**config.mk**
```make
export PLATFORM = ihp-sg13g2
export DESIGN_NAME = defuzz_centroid_flat
export DESIGN_NICKNAME = d
export VERILOG_FILES = /design/src/rtl/defuzz_centroid_pkg.sv /design/src/rtl/defuzz_centroid_if.sv /design/src/rtl/defuzz_centroid_seq_udiv.sv /design/src/rtl/defuzz_centroid.sv /design/src/flat_wrapper.sv
export SDC_FILE = /design/constraint.sdc
export NUM_CORES = 1
export LEC_CHECK = 0
export ABC_CLOCK_PERIOD_IN_PS = 3700
export BUFFER_PORTS_ARGS = -buffer_cell sg13g2_buf_4
export CAP_MARGIN = 40
export CELL_PAD_IN_SITES_DETAIL_PLACEMENT = 0
export CELL_PAD_IN_SITES_GLOBAL_PLACEMENT = 2
export CORE_ASPECT_RATIO = 0.6
export CORE_MARGIN = 22
export CORE_UTILIZATION = 41
export CTS_CLUSTER_DIAMETER = 60
export CTS_CLUSTER_SIZE = 5
export DETAILED_ROUTE_END_ITERATION = 7
export PLACE_DENSITY = 0.9
export SYNTH_ARGS = -nofsm -noshare
export SYNTH_HDL_FRONTEND = slang
export SYNTH_SLANG_ARGS = --single-unit
```
**constraint.sdc**
```tcl
create_clock -name clk -period 3.7 [get_ports clk]
set_clock_uncertainty 0.1 [all_clocks]
set_input_delay 0.185 -clock clk [delete_from_list [all_inputs] [get_ports clk]]
set_output_delay 0.185 -clock clk [all_outputs]
set_load 0.02 [all_outputs]
```
**src/rtl/defuzz_centroid_pkg.sv**
```systemverilog
`default_nettype none
//============================================================================
// Module      : defuzz_centroid_pkg
// Description : Shared types and constants for the centroid defuzzifier:
//               rule-strength and crisp-value types, the Q1.15 unity
//               constant and the controller state encoding.
// Ports       : none (package)
// Revision    : 1.0 - initial release
//============================================================================
package defuzz_centroid_pkg;

    // Rule strength, unsigned Q1.15 (16'h8000 = 1.0)
    typedef logic [15:0] mu_t;

    // Crisp value / singleton position, signed Q7.0
    typedef logic signed [7:0] crisp_t;

    localparam mu_t c_MU_ONE = 16'h8000;

    typedef enum logic [1:0] {
        ACC = 2'd0,
        DIV = 2'd1,
        FIN = 2'd2,
        OUT = 2'd3
    } state_t;

endpackage
`default_nettype wire

```
**src/rtl/defuzz_centroid_if.sv**
```systemverilog
`default_nettype none
//============================================================================
// Module      : defuzz_centroid_if
// Description : Beat-in / crisp-out handshake bundle of the defuzzifier.
// Ports       : in_valid/in_ready/in_mu/in_c/in_last  - input beat stream
//               out_valid/out_ready/out_crisp/out_empty/out_err - result
//               modport master : producer/consumer side (testbench, fabric)
//               modport slave  : defuzzifier side
// Revision    : 1.0 - initial release
//============================================================================
interface defuzz_centroid_if;
    import defuzz_centroid_pkg::*;

    logic   in_valid;
    logic   in_ready;
    mu_t    in_mu;
    crisp_t in_c;
    logic   in_last;
    logic   out_valid;
    logic   out_ready;
    crisp_t out_crisp;
    logic   out_empty;
    logic   out_err;

    modport master (
        output in_valid, in_mu, in_c, in_last, out_ready,
        input  in_ready, out_valid, out_crisp, out_empty, out_err
    );

    modport slave (
        input  in_valid, in_mu, in_c, in_last, out_ready,
        output in_ready, out_valid, out_crisp, out_empty, out_err
    );

endinterface
`default_nettype wire

```
**src/rtl/defuzz_centroid_seq_udiv.sv**
```systemverilog
`default_nettype none
//============================================================================
// Module      : defuzz_centroid_seq_udiv
// Description : Unsigned restoring divider, one quotient bit per cycle,
//               QBITS quotient bits MSB first. The first bit is resolved in
//               the start cycle, so o_done pulses QBITS cycles after i_start.
//               The dividend must satisfy dividend < divisor << QBITS for
//               the quotient to be exact (true for any legal centroid).
// Ports       : clk, rst            - clock, synchronous active-high reset
//               i_start             - one-cycle pulse, samples operands
//               i_dividend/i_divisor- operands
//               o_done              - one-cycle pulse, quotient valid
//               o_quotient          - quotient, held until next start
// Revision    : 1.0 - initial release
//============================================================================
module defuzz_centroid_seq_udiv #(
    parameter int DIVIDEND_W = 30,
    parameter int DIVISOR_W  = 21,
    parameter int QBITS      = 9    // must be >= 2
) (
    input  logic                  clk,
    input  logic                  rst,
    input  logic                  i_start,
    input  logic [DIVIDEND_W-1:0] i_dividend,
    input  logic [DIVISOR_W-1:0]  i_divisor,
    output logic                  o_done,
    output logic [QBITS-1:0]      o_quotient
);

    localparam int c_SH_W  = DIVISOR_W + QBITS - 1;
    localparam int c_W     = (DIVIDEND_W > c_SH_W) ? DIVIDEND_W : c_SH_W;
    localparam int c_CNT_W = $clog2(QBITS + 1);

    logic [c_W-1:0]     r_rem;
    logic [c_W-1:0]     r_dsh;
    logic [QBITS-1:0]   r_quo;
    logic [c_CNT_W-1:0] r_cnt;
    logic               r_busy;
    logic               r_done;

    logic [c_W-1:0]     w_rem_src;
    logic [c_W-1:0]     w_dsh_src;
    logic [c_W-1:0]     w_rem_nxt;
    logic               w_ge;

    // The divisor starts aligned to the quotient MSB and walks right one
    // position per cycle; the start cycle works on the fresh operands.
    always_comb begin
        w_rem_src = i_start ? c_W'(i_dividend) : r_rem;
        w_dsh_src = i_start ? (c_W'(i_divisor) << (QBITS - 1)) : r_dsh;
        w_ge      = (w_rem_src >= w_dsh_src);
        w_rem_nxt = w_ge ? (w_rem_src - w_dsh_src) : w_rem_src;
    end

    always_ff @(posedge clk) begin
        if (rst) begin
            r_rem  <= '0;
            r_dsh  <= '0;
            r_quo  <= '0;
            r_cnt  <= '0;
            r_busy <= 1'b0;
            r_done <= 1'b0;
        end else begin
            r_done <= 1'b0;
            if (i_start) begin
                r_rem  <= w_rem_nxt;
                r_dsh  <= w_dsh_src >> 1;
                r_quo  <= QBITS'(w_ge);
                r_cnt  <= c_CNT_W'(QBITS - 1);
                r_busy <= 1'b1;
            end else if (r_busy) begin
                r_rem <= w_rem_nxt;
                r_dsh <= r_dsh >> 1;
                r_quo <= QBITS'({r_quo, w_ge});
                r_cnt <= r_cnt - c_CNT_W'(1);
                if (r_cnt == c_CNT_W'(1)) begin
                    r_busy <= 1'b0;
                    r_done <= 1'b1;
                end
            end
        end
    end

    assign o_done     = r_done;
    assign o_quotient = r_quo;

endmodule
`default_nettype wire

```
**src/rtl/defuzz_centroid.sv**
```systemverilog
`default_nettype none
//============================================================================
// Module      : defuzz_centroid
// Description : Weighted-centroid defuzzifier. Accumulates a frame of
//               (mu, c) beats and emits round(sum(mu*c)/sum(mu)) as a
//               signed Q7.0 crisp value, eleven cycles after the last beat.
// Ports       : clk           - clock
//               rst           - synchronous reset, active-high
//               bus (slave)   - in_valid/in_ready/in_mu/in_c/in_last beat
//                               input; out_valid/out_ready/out_crisp/
//                               out_empty/out_err result output
// Revision    : 1.0 - initial release
//============================================================================
module defuzz_centroid
    import defuzz_centroid_pkg::*;
#(
    parameter int     N_MAX       = 16,
    parameter crisp_t DEFAULT_OUT = 8'sd0
) (
    input  logic             clk,
    input  logic             rst,
    defuzz_centroid_if.slave bus
);

    localparam int c_ACC_EXT = $clog2(N_MAX + 1);
    localparam int c_NUM_W   = 24 + c_ACC_EXT;
    localparam int c_DEN_W   = 16 + c_ACC_EXT;
    localparam int c_PROD_W  = 25;
    localparam int c_CNT_W   = $clog2(N_MAX + 2);
    localparam int c_QBITS   = 9;
    localparam logic [c_CNT_W-1:0] c_CNT_SAT = c_CNT_W'(N_MAX + 1);

    state_t                      r_state;
    logic signed [c_NUM_W-1:0]   r_num;
    logic [c_DEN_W-1:0]          r_den;
    logic [c_CNT_W-1:0]          r_cnt;
    logic                        r_in_ready;
    logic                        r_out_valid;
    crisp_t                      r_crisp;
    logic                        r_empty;
    logic                        r_err;
    logic                        r_div_start;

    logic signed [c_PROD_W-1:0]  w_prod;
    logic                        w_num_neg;
    logic [c_NUM_W-1:0]          w_num_abs;
    logic                        w_div_done;
    logic [c_QBITS-1:0]          w_quo;
    logic [c_QBITS-1:0]          w_mag;
    crisp_t                      w_crisp;
    logic                        w_beat;

    assign w_beat = bus.in_valid && r_in_ready;

    // mu is unsigned: widen with a zero bit so the product stays signed.
    assign w_prod = c_PROD_W'($signed({1'b0, bus.in_mu})) * c_PROD_W'(bus.in_c);

    assign w_num_neg = r_num[c_NUM_W-1];
    assign w_num_abs = w_num_neg ? -r_num : r_num;

    // Dividend is 2*|num| so the quotient lands in Q8.1 (one rounding bit).
    defuzz_centroid_seq_udiv #(
        .DIVIDEND_W (c_NUM_W + 1),
        .DIVISOR_W  (c_DEN_W),
        .QBITS      (c_QBITS)
    ) u_div (
        .clk        (clk),
        .rst        (rst),
        .i_start    (r_div_start),
        .i_dividend ({w_num_abs, 1'b0}),
        .i_divisor  (r_den),
        .o_done     (w_div_done),
        .o_quotient (w_quo)
    );

    // Round half away from zero on the magnitude, then re-apply the sign.
    assign w_mag = c_QBITS'((10'(w_quo) + 10'd1) >> 1);

    always_comb begin
        w_crisp = '0;
        if (!w_num_neg) begin
            w_crisp = (w_mag > 9'd127) ? 8'h7F : w_mag[7:0];
        end else begin
            w_crisp = (w_mag > 9'd128) ? 8'h80 : 8'(9'd0 - w_mag);
        end
    end

    always_ff @(posedge clk) begin
        if (rst) begin
            r_state     <= ACC;
            r_num       <= '0;
            r_den       <= '0;
            r_cnt       <= '0;
            r_in_ready  <= 1'b1;
            r_out_valid <= 1'b0;
            r_crisp     <= '0;
            r_empty     <= 1'b0;
            r_err       <= 1'b0;
            r_div_start <= 1'b0;
        end else begin
            r_div_start <= 1'b0;
            case (r_state)
                ACC: begin
                    if (w_beat) begin
                        r_num <= r_num + c_NUM_W'(w_prod);
                        r_den <= r_den + c_DEN_W'(bus.in_mu);
                        if (r_cnt != c_CNT_SAT) begin
                            r_cnt <= r_cnt + c_CNT_W'(1);
                        end
                        if (bus.in_last) begin
                            r_state     <= DIV;
                            r_in_ready  <= 1'b0;
                            r_div_start <= 1'b1;
                        end
                    end
                end
                // The divider always runs so latency is fixed; for an empty
                // frame its quotient is simply discarded in FIN.
                DIV: begin
                    if (w_div_done) begin
                        r_state <= FIN;
                    end
                end
                FIN: begin
                    r_crisp     <= (r_den == '0) ? DEFAULT_OUT : w_crisp;
                    r_empty     <= (r_den == '0);
                    r_err       <= (r_cnt == c_CNT_SAT);
                    r_out_valid <= 1'b1;
                    r_state     <= OUT;
                end
                OUT: begin
                    if (bus.out_ready) begin
                        r_out_valid <= 1'b0;
                        r_in_ready  <= 1'b1;
                        r_num       <= '0;
                        r_den       <= '0;
                        r_cnt       <= '0;
                        r_state     <= ACC;
                    end
                end
                default: r_state <= ACC;
            endcase
        end
    end

    assign bus.in_ready  = r_in_ready;
    assign bus.out_valid = r_out_valid;
    assign bus.out_crisp = r_crisp;
    assign bus.out_empty = r_empty;
    assign bus.out_err   = r_err;

endmodule
`default_nettype wire

```
**src/flat_wrapper.sv**
```systemverilog
// flat-port wrapper written by rule: the top's interface ports become plain ports
module defuzz_centroid_flat import defuzz_centroid_pkg::*;
#(
    parameter int     N_MAX       = 16,
    parameter crisp_t DEFAULT_OUT = 8'sd0
)
  (clk, rst, bus_in_valid, bus_in_mu, bus_in_c, bus_in_last, bus_out_ready, bus_in_ready, bus_out_valid, bus_out_crisp, bus_out_empty, bus_out_err);
  defuzz_centroid_if bus_i ();
  input  logic clk;
  input  logic rst;
  input wire logic [$bits(bus_i.in_valid)-1:0] bus_in_valid;
  input wire logic [$bits(bus_i.in_mu)-1:0] bus_in_mu;
  input wire logic [$bits(bus_i.in_c)-1:0] bus_in_c;
  input wire logic [$bits(bus_i.in_last)-1:0] bus_in_last;
  input wire logic [$bits(bus_i.out_ready)-1:0] bus_out_ready;
  output wire logic [$bits(bus_i.in_ready)-1:0] bus_in_ready;
  output wire logic [$bits(bus_i.out_valid)-1:0] bus_out_valid;
  output wire logic [$bits(bus_i.out_crisp)-1:0] bus_out_crisp;
  output wire logic [$bits(bus_i.out_empty)-1:0] bus_out_empty;
  output wire logic [$bits(bus_i.out_err)-1:0] bus_out_err;
  assign bus_i.in_valid = bus_in_valid;
  assign bus_i.in_mu = bus_in_mu;
  assign bus_i.in_c = bus_in_c;
  assign bus_i.in_last = bus_in_last;
  assign bus_i.out_ready = bus_out_ready;
  assign bus_in_ready = bus_i.in_ready;
  assign bus_out_valid = bus_i.out_valid;
  assign bus_out_crisp = bus_i.out_crisp;
  assign bus_out_empty = bus_i.out_empty;
  assign bus_out_err = bus_i.out_err;
  defuzz_centroid #(.N_MAX(N_MAX), .DEFAULT_OUT(DEFAULT_OUT)) u_core (.clk(clk), .rst(rst), .bus(bus_i));
endmodule
```
; ---- Word level (Yosys, flattened, before mapping)
; Cells that the tools add are included.
[word_totals]
word_cells = 100
rom_bits = 0
ff_bits = 144
inputBits = 29
ramBits = 0
latchBits = 0
mem_count = 0
out_inout_bits = 12
[classes]
n_addsub = 8
reduce_logical = 14
n_lt_le_gt_ge = 3
bitwise_logic = 3
n_mux = 42
shifts = 0
n_div = 0
mul = 1
eq_ne = 11
[ops]
columns = op, n
row1 = 2-to-1 mux 29 bit, 6
row2 = 2-to-1 mux 30 bit, 4
row3 = one-hot mux 29 bit (2 select lines), 1
row4 = 2-to-1 mux 21 bit, 2
row5 = one-hot mux 21 bit (2 select lines), 1
row6 = 2-to-1 mux 8 bit, 4
row7 = >= comparator 30 x 29 -> 1 bit, 1
row8 = subtractor 30 x 29 -> 30 bit, 1
row9 = adder 29 x 25 -> 29 bit, 1
row10 = negation 29 bit, 1
row11 = multiplier 17 x 8 -> 25 bit, 1
row12 = adder 21 x 16 -> 21 bit, 1
row13 = zero test 21 bit, 1
row14 = 2-to-1 mux 5 bit, 3
row15 = AND reduction 4 bit, 3
row16 = 2-to-1 mux 1 bit, 11
row17 = adder 9 x 1 -> 10 bit (second input constant), 1
row18 = one-hot mux 5 bit (2 select lines), 1
row19 = > comparator 9 x 7 -> 1 bit (second input constant), 1
row20 = > comparator 9 x 8 -> 1 bit (second input constant), 1
row21 = 2-to-1 mux 2 bit, 4
row22 = 2-to-1 mux 4 bit, 2
row23 = one-hot mux 2 bit (4 select lines), 1
row24 = subtractor 1 x 8 -> 8 bit (first input constant), 1
row25 = other kinds (18), 28

; ---- Longest topological paths before layout
; Gate-level depths: netlist (run 1).
[depth]
word_depth = 7
depth_mapped = 28
mapped_depth_nobuf = 20

; ---- By module
; A second synthesis (run 1) with hierarchy kept.
[unflattened]
hier_cells = 2785
hier_area_um2 = 33489.7
[by_module_without_submodules]
columns = mod, seq_area_each_um2, area_per_inst_um2, cells_per_inst, n_inst
row1 = defuzz_centroid, 3429.2, 22639.8, 1995, 1
row2 = defuzz_centroid_seq_udiv, 3576.2, 10849.8, 790, 1

; ---- Worst setup path after synthesis (run 1)
; No wires, ideal clock.
[synth_path]
path_kind = input to register
start = input port bus_in_mu[1]
end = register u_core.r_num[26]
path_buffers = 8
t_arrival_ns = 3.108
path_stages = 27
required_ns = 3.475
path_slack_ns = 0.368
setup_time_ns = 0.125
path_cell_list = buf_8 buf_16 a21o_1 a21o_1 a221oi_1 xnor2_1 nand3_1 buf_1 a22oi_1 or4_1 buf_1 a22oi_1 buf_4 or2_1 buf_4 a221oi_1 or4_1 buf_4 a21o_2 a221oi_1 o21ai_1 buf_4 nand3_1 nand3_1 a21oi_2 mux2_1 a21oi_2
[synth_via]
elab_chain_len = 4
[synth_rtl]
columns = element, line
row1 = start: declaration, flat_wrapper.sv:12  ; input wire logic [$bits(bus_i.in_mu)-1:0] bus_in_mu;
row2 = multiplier 17 x 8 -> 25 bit, defuzz_centroid.sv:56  ; assign w_prod = c_PROD_W'($signed({1'b0, bus.in_mu})) * c_PROD_W'(bus.in_c);
row3 = adder 29 x 25 -> 29 bit, defuzz_centroid.sv:105  ; r_num <= r_num + c_NUM_W'(w_prod);
row4 = 2-to-1 mux 29 bit, defuzz_centroid.sv:104  ; if (w_beat) begin
row5 = one-hot mux 29 bit (2 select lines), defuzz_centroid.sv:102  ; case (r_state)
row6 = end signal: assignment, defuzz_centroid.sv:105
row7 = end: declaration, defuzz_centroid.sv:34  ; logic signed [c_NUM_W-1:0] r_num;
; Every way passes these cells. The select of a mux whose other input is x is not followed.
; A chain may end at the register's enable or synchronous reset.

; ---- Worst setup path in the final report (run 1)
[layout_path]
start = register u_core.r_num[1]
end = register u_core.u_div.r_rem[5]
[layout_via]
elab_chain_len = 7
elab_cells_between_ends = 8
cone_classes = 2 x add/sub / 1 x order compare / 5 x mux
[layout_rtl]
columns = element, line
row1 = negation 29 bit, defuzz_centroid.sv:59  ; assign w_num_abs = w_num_neg ? -r_num : r_num;
row2 = 2-to-1 mux 29 bit *, defuzz_centroid.sv:59
row3 = 2-to-1 mux 30 bit *, defuzz_centroid_seq_udiv.sv:49  ; w_rem_src = i_start ? c_W'(i_dividend) : r_rem;
row4 = subtractor 30 x 29 -> 30 bit or >= comparator 30 x 29 -> 1 bit (tied branches), "defuzz_centroid_seq_udiv.sv:52, defuzz_centroid_seq_udiv.sv:51"
row5 = 2-to-1 mux 30 bit *, defuzz_centroid_seq_udiv.sv:52  ; w_rem_nxt = w_ge ? (w_rem_src - w_dsh_src) : w_rem_src;
row6 = 2-to-1 mux 30 bit, defuzz_centroid_seq_udiv.sv:71  ; end else if (r_busy) begin
row7 = 2-to-1 mux 30 bit *, defuzz_centroid_seq_udiv.sv:65  ; if (i_start) begin
row8 = end signal: assignment, defuzz_centroid_seq_udiv.sv:66  ; r_rem <= w_rem_nxt;
row9 = end signal: assignment, defuzz_centroid_seq_udiv.sv:72  ; r_rem <= w_rem_nxt;
row10 = end: declaration, defuzz_centroid_seq_udiv.sv:34  ; logic [c_W-1:0] r_rem;
; Every way passes the cells marked *; elsewhere a longest branch is shown, timed or not. The select of a mux whose other input is x is not followed.

==> results of run 1 <==
[layout by cell type (no fill, tap or decap), drive strengths merged]
master / Yosys / final
a21o: 62 / 62
a21oi: 211 / 211
a221oi: 45 / 45
a22oi: 72 / 72
and2: 53 / 53
and3: 17 / 17
and4: 12 / 12
buf: 338 / 454
dfrbpq: 143 / 143
dlygate4sd3: 0 / 2
inv: 77 / 92
mux2: 29 / 29
nand2: 364 / 364
nand2b: 64 / 64
nand3: 77 / 77
nand3b: 23 / 23
nand4: 45 / 45
nor2: 317 / 317
nor2b: 36 / 36
nor3: 87 / 87
nor4: 36 / 36
o21ai: 260 / 260
or2: 53 / 53
or3: 17 / 17
or4: 18 / 18
tiehi: 1 / 143
xnor2: 268 / 268
xor2: 98 / 98
[report_power, final]
part | total (mW) | switching (mW) | internal [mW]
registers | 2.44 | 0.129 | 2.31
logic | 4.78 | 2.77 | 2.00
clock network | 2.64 | 0.708 | 1.93
[worst max-delay path: cells and delay by family (launching register included)]
kind,cells,cell delay (ps)
compound gates,8,1420
flops,1,190
buf+inv,3,390
xor+xnor,1,70
simple gates,10,1220
[flip-flops by register name, summed over array words and instances, names as in the netlist, 2 cells and up]
signal,count
u_core.r_state,2
u_core.r_num,29
u_core.u_div.o_quotient,9
u_core.u_div.r_dsh,28
u_core.r_den,21
u_core.u_div.r_cnt,4
u_core.r_cnt,5
u_core.bus.out_crisp,8
u_core.u_div.r_rem,30
[stage by stage]
step	total power, mW	setup TNS, ps	worst slack [ps]
floorplan	6.090	0	367.7
global placement	6.889	0	46.70
detailed placement	6.995	-112.4	-32.46
CTS	9.671	0	18.58
global route	10.46	-738.9	-97.48
finish	9.854	0	171.3
[per-layer routing]
metal   vias to the layer above  global-route usage  wire length (um)
Metal5                        -                   0                32
Metal1                     9938                   -                 -
Metal2                     8785              0.1923             35680
Metal3                      395              0.1727             40130
Metal4                        4           0.0005484              1844
[final cells by class]
cell class	count	share of cell area
Clock inverter	15	0.002184
Inverter	77	0.01145
Sequential cell	143	0.1876
Multi-Input combinational cell	2264	0.6146
Timing Repair Buffer	407	0.09702
Tie cell	143	0.02776
Clock buffer	49	0.05945
[what timing repair did]
item / CTS / global route
hold buffers: 2 / 0
gates resized for setup: 0 / 43
setup endpoints to repair: 0 / 40
endpoints found under the hold margin: 3 / 0
setup buffers: 0 / 69
[worst max-delay path by stage]
stage | start | end | slack [ps] | cells after the start
6_report | u_core.r_num[1] | u_core.u_div.r_rem[5] | 170 | 22
5_1_grt | u_core.r_num[2] | u_core.u_div.r_rem[1] | -100 | 23
4_1_cts | u_core.r_num[1] | u_core.u_div.r_rem[12] | 20 | 23
3_5_place_dp | bus_in_c[4] | u_core.r_num[28] | -30 | 24
3_3_place_gp | bus_in_mu[1] | u_core.r_num[28] | 50 | 22
2_1_floorplan | bus_in_mu[1] | u_core.r_num[26] | 370 | 27
[logic make-up after synthesis]
| family | after synthesis | synth area share |
|---|---|---|
| compound gates | 650 | 0.1954 |
| simple gates | 1219 | 0.3126 |
| buf+inv | 415 | 0.1088 |
| other cells | 1 | 0.0002165 |
| flops | 143 | 0.2089 |
| xor+xnor | 366 | 0.1584 |
| mux | 29 | 0.01569 |
==> impl_metrics.toml, run 1 <==
[placed_design]
hpwl_um = 63030
dp_cells = 2963
numPortBuffers = 40
place_area_um2 = 34310
gp_congestion = 0.4754

[synthesis]
ys_ff_latch = 143
synth.cell_area_um2 = 33530
synthFlopType = "dfrbpq_1"
ys_types = 42
ys.warnings.count = 1
synth_area_leaders = "dfrbpq_1 21%, xnor2_1 12%, nand2_1 7.8%"
synth.avg_cell_area_um2 = 11.88
post-synth-top-area-cell = "dfrbpq_1"
netlist_top_cells_count = "360 x nand2_1, 312 x nor2_1, 268 x xnor2_1, 260 x o21ai_1, 230 x buf_1"
synth_most_common_cell = "nand2_1"
ys_seq_area_frac = 0.2089
synth.top_cell.area_share = 0.2089
netlist_instances = 2823

[die]
fp.dieArea_um2 = 109700
start_util = 0.4144
io_pins = 41
core_area_um2 = 80930
rows = 58
fp.dieW_um = 413.2
tap_cells = 0
die_h_um = 265.5

[finish]
ff_latch_area_um2 = 7013
multi_input_area_um2 = 22980
final_nets = 3114
fin_cells = 3098
diodes = 0
drive_above_1_share = 0.07005
fillCellCount = 5075
final_util = 0.4620
area_delta_synth_final_pct = 11.49
fin_area_um2 = 37390

[worst_setup_path]
r2r_cells = 22
crit_chain = "buf_2 > nor3_2 > nor3_1 > nand3b_1 > a221oi_1 > or4_1 > nand3_1 > a221oi_1 > buf_2 > a22oi_1 > o21ai_1 > or4_1 > nand4_1 > a21o_1 > nor2_2 > o21ai_1 > a21o_2 > or2_2 > buf_8 > nor2_2 > xnor2_1 > o21ai_1"
path_class = "reg -> reg"
worstSetupStartpointType = "register"
timing.rr.end = "u_core.u_div.r_rem[5]"
timing.critical_path.mode_cell = "o21ai_1"
rrSetupSlack_ps = 170
worst_ep_arrival_time_ps = 3590
critPathMaxFanout = 7
crit_slowest_cell = "a221oi_1"
worst_setup_path_end_kind = "register"
max_stage_delay_ps = 290
required_ps = 3770
rr_startpoint = "u_core.r_num[1]"

[global_routing]
grt_pass1_wl_um = 121300
antenna_found_initial = 0
track_usage = 0.09110
grt-ovfl-total = 0
grt_max_degree = 17
grt_pass1_vias = 19000

[sta]
final-hold-violation-count = 0
holdWs_ps = 73.52
slew_headroom = 0.8076
tightestPinTransition_ps = 482.3
drv_fanout = 1
max_freq_mhz = 283.4
post-route-period-util = 0.9537
finalSetupViolCount = 0
fin_crit_ps = 3529
drv_slew = 0
rsz0062_at_grt = "yes"

[routing]
wl_per_cell_um = 25.08
drc = 0
ant_nets = 0
dr.first_iter.drc_count = 885
wl_um = 77690
firstDrtPassIters = 4
viasPerCell = 6.172
vias = 19120

[hold_path]
min_from = "bus_out_ready"
hold_depth = 4
hold_path_class = "in -> reg"
hold_end = "u_core.bus.out_valid"

[pwr]
cellPowerDensity_nw_per_um2 = 263.6
leakagePower_nw = 2891
peakVddDrop_uv = 3869

[clock_tree]
clock-sinks = 143
cts_buffers = 49
cts.root.buffer_cell = "buf_16"
h-tree-depth = 5
cts_tree = "built"
clkLatencyLatePin_ps = 300
path_clk_slew_ps = 20
cts_buffer_depth = 3

[status]
violations = "fanout limit"
status = "finished, violations left"

[run]
maxCapViolations = 0
Power figures use the tool's default switching activity.
==> inputs of run 2 (changes only) <==
Settings changed: ABC_CLOCK_PERIOD_IN_PS 3700 to 3400.
Clock period 3.7 ns to 3.4 ns, I/O delays scaled along.
==> impl_metrics.toml, run 2 (synthesis results as in run 1) <==
[run]
maxCapViolations = 0

[die]
tap_cells = 0
core_area_um2 = 80930
die_h_um = 265.5
rows = 58
fp.dieArea_um2 = 109700
io_pins = 41
start_util = 0.4144
fp.dieW_um = 413.2

[finish]
drive_above_1_share = 0.09701
fillCellCount = 4812
largest-register = "u_core.u_div.r_rem"
layout_commonest_cell = "buf_1"
largest_reg_flops = 30
fin_area_um2 = 41820
ff_latch_area_um2 = 7014
top_regs = "u_core.u_div.r_rem: 30 flops, u_core.r_num: 29 flops, u_core.u_div.r_dsh: 28 flops"
fin_cells = 3577
final_util = 0.5167
final_nets = 3593
final_cell_mix = "706 x buf_1, 355 x nand2_1, 286 x nor2_1"
multi_input_area_um2 = 23260
diodes = 0
area_delta_synth_final_pct = 24.71

[placed_design]
dpl_worst_slack_ps = -226.0
numPortBuffers = 40
gp_congestion = 0.4815
dp_cells = 3383
place_area_um2 = 37810
hpwl_um = 67090

[worst_setup_path]
path_class = "reg -> reg"
critPathMaxFanout = 8
worstSetupStartpointType = "register"
worst_ep_arrival_time_ps = 3580
worst_setup_path_end_kind = "register"
required_ps = 3470

[global_routing]
antenna_found_initial = 0
grt_pass1_vias = 20320
track_usage = 0.09627
grt_max_degree = 17
grt-ovfl-total = 0
grt_pass1_wl_um = 128600

[sta]
holdWs_ps = 37.83
final-hold-violation-count = 0
setup_tns_ps = -480.3
fin_crit_ps = 3516
slew_headroom = 0.8042
rsz0062_at_grt = "yes"
drv_fanout = 1
finalSetupViolCount = 11
max_freq_mhz = 284.4
setup_slack_ps = -116.1
post-route-period-util = 1.034
tightestPinTransition_ps = 490.9
drv_slew = 0

[clock_tree]
path_clk_slew_ps = 20
h-tree-depth = 5
clkLatencyLatePin_ps = 300
cts_tree = "built"
cts_buffers = 49
cts_buffer_depth = 3
clock-sinks = 143
cts.root.buffer_cell = "buf_16"

[routing]
drc = 0
vias = 20980
firstDrtPassIters = 4
wl_per_cell_um = 23.39
wl_um = 83660
dr.first_iter.drc_count = 1101
ant_nets = 0
viasPerCell = 5.866

[pwr]
finalPower_mw = 11.73
cellPowerDensity_nw_per_um2 = 280.5
leakagePower_nw = 2681
peakVddDrop_uv = 13560

[hold_path]
hold_path_class = "in -> reg"

[status]
violations = "fanout limit, setup timing"
status = "finished, violations left"
==> run 2: cell types whose count changed in the layout (fill, tap and decap cells not counted), sizes merged <==
cell,previous run,this run
buf,454,933
==> run 2: final cells by class <==
class / count / share of cell area
Tie cell: 143 / 0.02482
Clock inverter: 15 / 0.001952
Clock buffer: 49 / 0.05315
Inverter: 77 / 0.01028
Multi-Input combinational cell: 2264 / 0.5561
Sequential cell: 143 / 0.1677
Timing Repair Buffer: 886 / 0.1860
==> run 2: worst max-delay path: stages, from the launching register on <==
cell      delay (ps)
dfrbpq_2         200
nor4_2           180
buf_8            130
nand4_1          120
o21ai_1          140
xnor2_1          150
buf_2            120
nand2_2           40
o21ai_1           80
a221oi_1         170
buf_2            150
a22oi_1          100
o21ai_1          210
or4_1            160
nand4_1          150
a21o_1           170
nor2_2            50
o21ai_1          120
a21o_2           210
buf_2            110
buf_16            90
nor3_1           150
nand4_1          200
o21ai_1           70
==> run 2: power by group <==
| group | internal [mW] | switching, mW |
|---|---|---|
| sequential | 2.52 | 0.111 |
| clock | 2.10 | 0.783 |
| combinational | 2.87 | 3.34 |
==> run 2: path summary, 6_finish.rpt <==
check	startpoint	endpoint	slack, ps	cells past startpoint
max reg2reg	u_core.r_num[2]	u_core.u_div.r_rem[26]	-120	23
min	bus_in_last	u_core.r_div_start	40	3
min reg2reg	u_core.bus.out_crisp[5]	u_core.bus.out_crisp[5]	190	2
max	u_core.r_num[2]	u_core.u_div.r_rem[26]	-120	23
==> run 2: metal layers <==
metal	vias to the layer above	routed length, um	global-route usage
Metal1	10900	-	-
Metal2	9424	39220	0.2120
Metal3	649	41340	0.1758
Metal4	7	3050	0.0003133
Metal5	-	51	0
==> run 2: what timing repair did <==
action	CTS	global route
hold buffers	2	0
gates resized for setup	7	127
pin swaps	17	117
endpoints found under the setup margin	33	45
setup buffers	32	99
endpoints found under the hold margin	6	0
==> inputs of run 3 (changes only) <==
Settings changed: ABC_AREA set to 1, ABC_CLOCK_PERIOD_IN_PS 3400 to 3000, CORE_UTILIZATION 41 to 36, PLACE_DENSITY 0.9 to 0.85.
Clock period 3.4 ns to 3 ns, I/O delays scaled along.
==> impl_metrics.toml, run 3 <==
[global_routing]
grt-ovfl-total = 0
track_usage = 0.09012
grt_pass1_vias = 18500
grt_max_degree = 17
grt_pass1_wl_um = 113100
antenna_found_initial = 0

[synthesis]
synth_area_leaders = "dfrbpq_1 25%, nand2_1 12%, xnor2_1 9.0%"
ys_seq_area_frac = 0.2537
synth.cell_area_um2 = 27620
synth.top_cell.area_share = 0.2537
netlist_top_cells_count = "458 x nand2_1, 275 x a21oi_1, 269 x inv_1, 233 x nor2_1, 172 x xnor2_1"
netlist_instances = 2381
post-synth-top-area-cell = "dfrbpq_1"
ys_ff_latch = 143
ys_types = 37
ys.warnings.count = 1
synthFlopType = "dfrbpq_1"
synth.avg_cell_area_um2 = 11.60
synth_most_common_cell = "nand2_1"

[finish]
largest_reg_flops = 30
fin_area_um2 = 38660
final_nets = 3535
diodes = 0
final_cell_mix = "937 x buf_1, 419 x nand2_1, 272 x inv_1"
fillCellCount = 4635
area_delta_synth_final_pct = 39.98
largest-register = "u_core.u_div.r_rem"
top_regs = "u_core.u_div.r_rem: 30 flops, u_core.r_num: 29 flops, u_core.u_div.r_dsh: 28 flops"
drive_above_1_share = 0.1128
layout_commonest_cell = "buf_1"

[sta]
tightestPinTransition_ps = 512.5
setup_tns_ps = -28380
slew_headroom = 0.7956
max_freq_mhz = 257.8
final-hold-violation-count = 0
drv_fanout = 1
fin_crit_ps = 3879
setup_slack_ps = -878.6
finalSetupViolCount = 42
rsz0062_at_grt = "yes"
drv_slew = 0
holdWs_ps = 47.47
post-route-period-util = 1.293

[pwr]
peakVddDrop_uv = 16820
finalPower_mw = 17.04
cellPowerDensity_nw_per_um2 = 440.9
seq_power_share = 0.195
comb_power_share = 0.614
pwr-share-clk = 0.191
leakagePower_nw = 2515
power.internal_mw = 10.63
switchingPower_mw = 6.410
switching_share = 0.3761

[clock_tree]
cts_buffers = 49
cts_tree = "built"
clkLatencyLatePin_ps = 300
clock-sinks = 143
cts.root.buffer_cell = "buf_16"
path_clk_slew_ps = 20
cts_buffer_depth = 3
h-tree-depth = 5

[routing]
wl_um = 68650
vias = 17780
dr.first_iter.drc_count = 689
metal3_length_um = 32770
wl_per_cell_um = 19.51
drc = 0
viasPerCell = 5.052
wl_metal4_um = 1986
drt-metal2-wl_um = 33890
ant_nets = 0
firstDrtPassIters = 4

[worst_setup_path]
worstSetupStartpointType = "register"
critPathMaxFanout = 8
timing.critical_path.mode_cell = "nand2_2"
crit_slowest_cell = "dfrbpq_2"
worst_setup_path_end_kind = "register"
path_class = "reg -> reg"
worst_ep_arrival_time_ps = 3950
required_ps = 3070
max_stage_delay_ps = 200

[die]
tap_cells = 0
die_h_um = 258.6
start_util = 0.3654
core_area_um2 = 75600
fp.dieArea_um2 = 103800
io_pins = 41
rows = 56
fp.dieW_um = 401.6

[placed_design]
hpwl_um = 53440
gp_congestion = 0.4820
place_area_um2 = 33510
numPortBuffers = 40
dpl_worst_slack_ps = -944.3

[hold_path]
hold_path_class = "in -> reg"

[status]
violations = "fanout limit, setup timing"
status = "finished, violations left"

[run]
maxCapViolations = 0
run 3: changes by cell type after synthesis, moves of 33 or more:
cell / change
nor3_1: -52
o21ai_1: -124
nand2_1: +98
or2_1: -49
a22oi_1: -59
inv_1: +194
xnor2_1: -96
buf_2: -33
nor2_1: -79
a21oi_1: +74
nand4_1: -39
nand2_2: +48
a221oi_1: -45
buf_1: -170
run 3: through the flow:
stage	instances	util
after floorplan	2523	-
after global placement	3193	0.4432
after detailed placement	3193	0.4432
after CTS	3620	0.5143
after global routing	3519	0.5114
final	3519	0.5114
run 3: cell type report:
| type | instances | area (um2) | area share |
|---|---|---|---|
| clock inverters | 15 | 81.65 | 0.002112 |
| repair buffers | 1059 | 8909 | 0.2304 |
| multi-input cells | 1828 | 17780 | 0.4598 |
| flip-flops and latches | 143 | 7016 | 0.1815 |
| inverters | 282 | 1617 | 0.04182 |
| tie cells | 143 | 1038 | 0.02684 |
| clock buffers | 49 | 2223 | 0.05749 |
run 3: critical path, delay by kind of cell (launching register included):
kind	cells	cell delay, ps
xor+xnor	1	140
compound gates	5	500
flops	1	200
buf+inv	11	720
simple gates	28	2060
run 3: power by group through the flow:
stage          clock network [mW]  registers (mW)  logic [mW]
6_report                     3.26            3.32        10.5
5_1_grt                      3.39            3.35        11.6
4_1_cts                      3.29            3.32        10.2
3_5_place_dp                    0            3.33        8.53
3_3_place_gp                    0            3.32        8.33
2_1_floorplan                   0            3.24        5.90
run 3: kinds of logic after synthesis:
| family | after synthesis | share of synthesized area |
|---|---|---|
| AO/OA/AOI/OAI | 479 | 0.1658 |
| XOR/XNOR | 268 | 0.1409 |
| buffers and inverters | 409 | 0.1188 |
| flip-flops | 143 | 0.2537 |
| multiplexers | 1 | 0.0006570 |
| other | 1 | 0.0002628 |
| AND/OR/NAND/NOR | 1080 | 0.3199 |
run 3: final timing paths:
kind / to / slack [ps] / startpoint / cells past startpoint
worst max-delay path: u_core.u_div.r_rem[4] / -880 / u_core.r_num[1] / 45
worst min register to register: u_core.r_cnt[1] / 200 / u_core.r_cnt[1] / 2
worst max register to register: u_core.u_div.r_rem[4] / -880 / u_core.r_num[1] / 45
worst min-delay path: u_core.r_state[1] / 50 / bus_out_ready / 4
run 3: metal layers:
metal   track usage  vias to the layer above  part of all wire
Metal1            -                     9731                 -
Metal2       0.2047                     7710              0.49
Metal5            0                        -                 0
Metal3       0.1564                      338              0.48
Metal4     0.004684                        0             0.029
run 3: repair_timing:
action	in CTS	in global routing
pin swaps	91	92
setup buffers	386	48
gates resized for setup	80	96
setup endpoints to repair	43	58
hold endpoints to repair	3	0
hold buffers	2	0
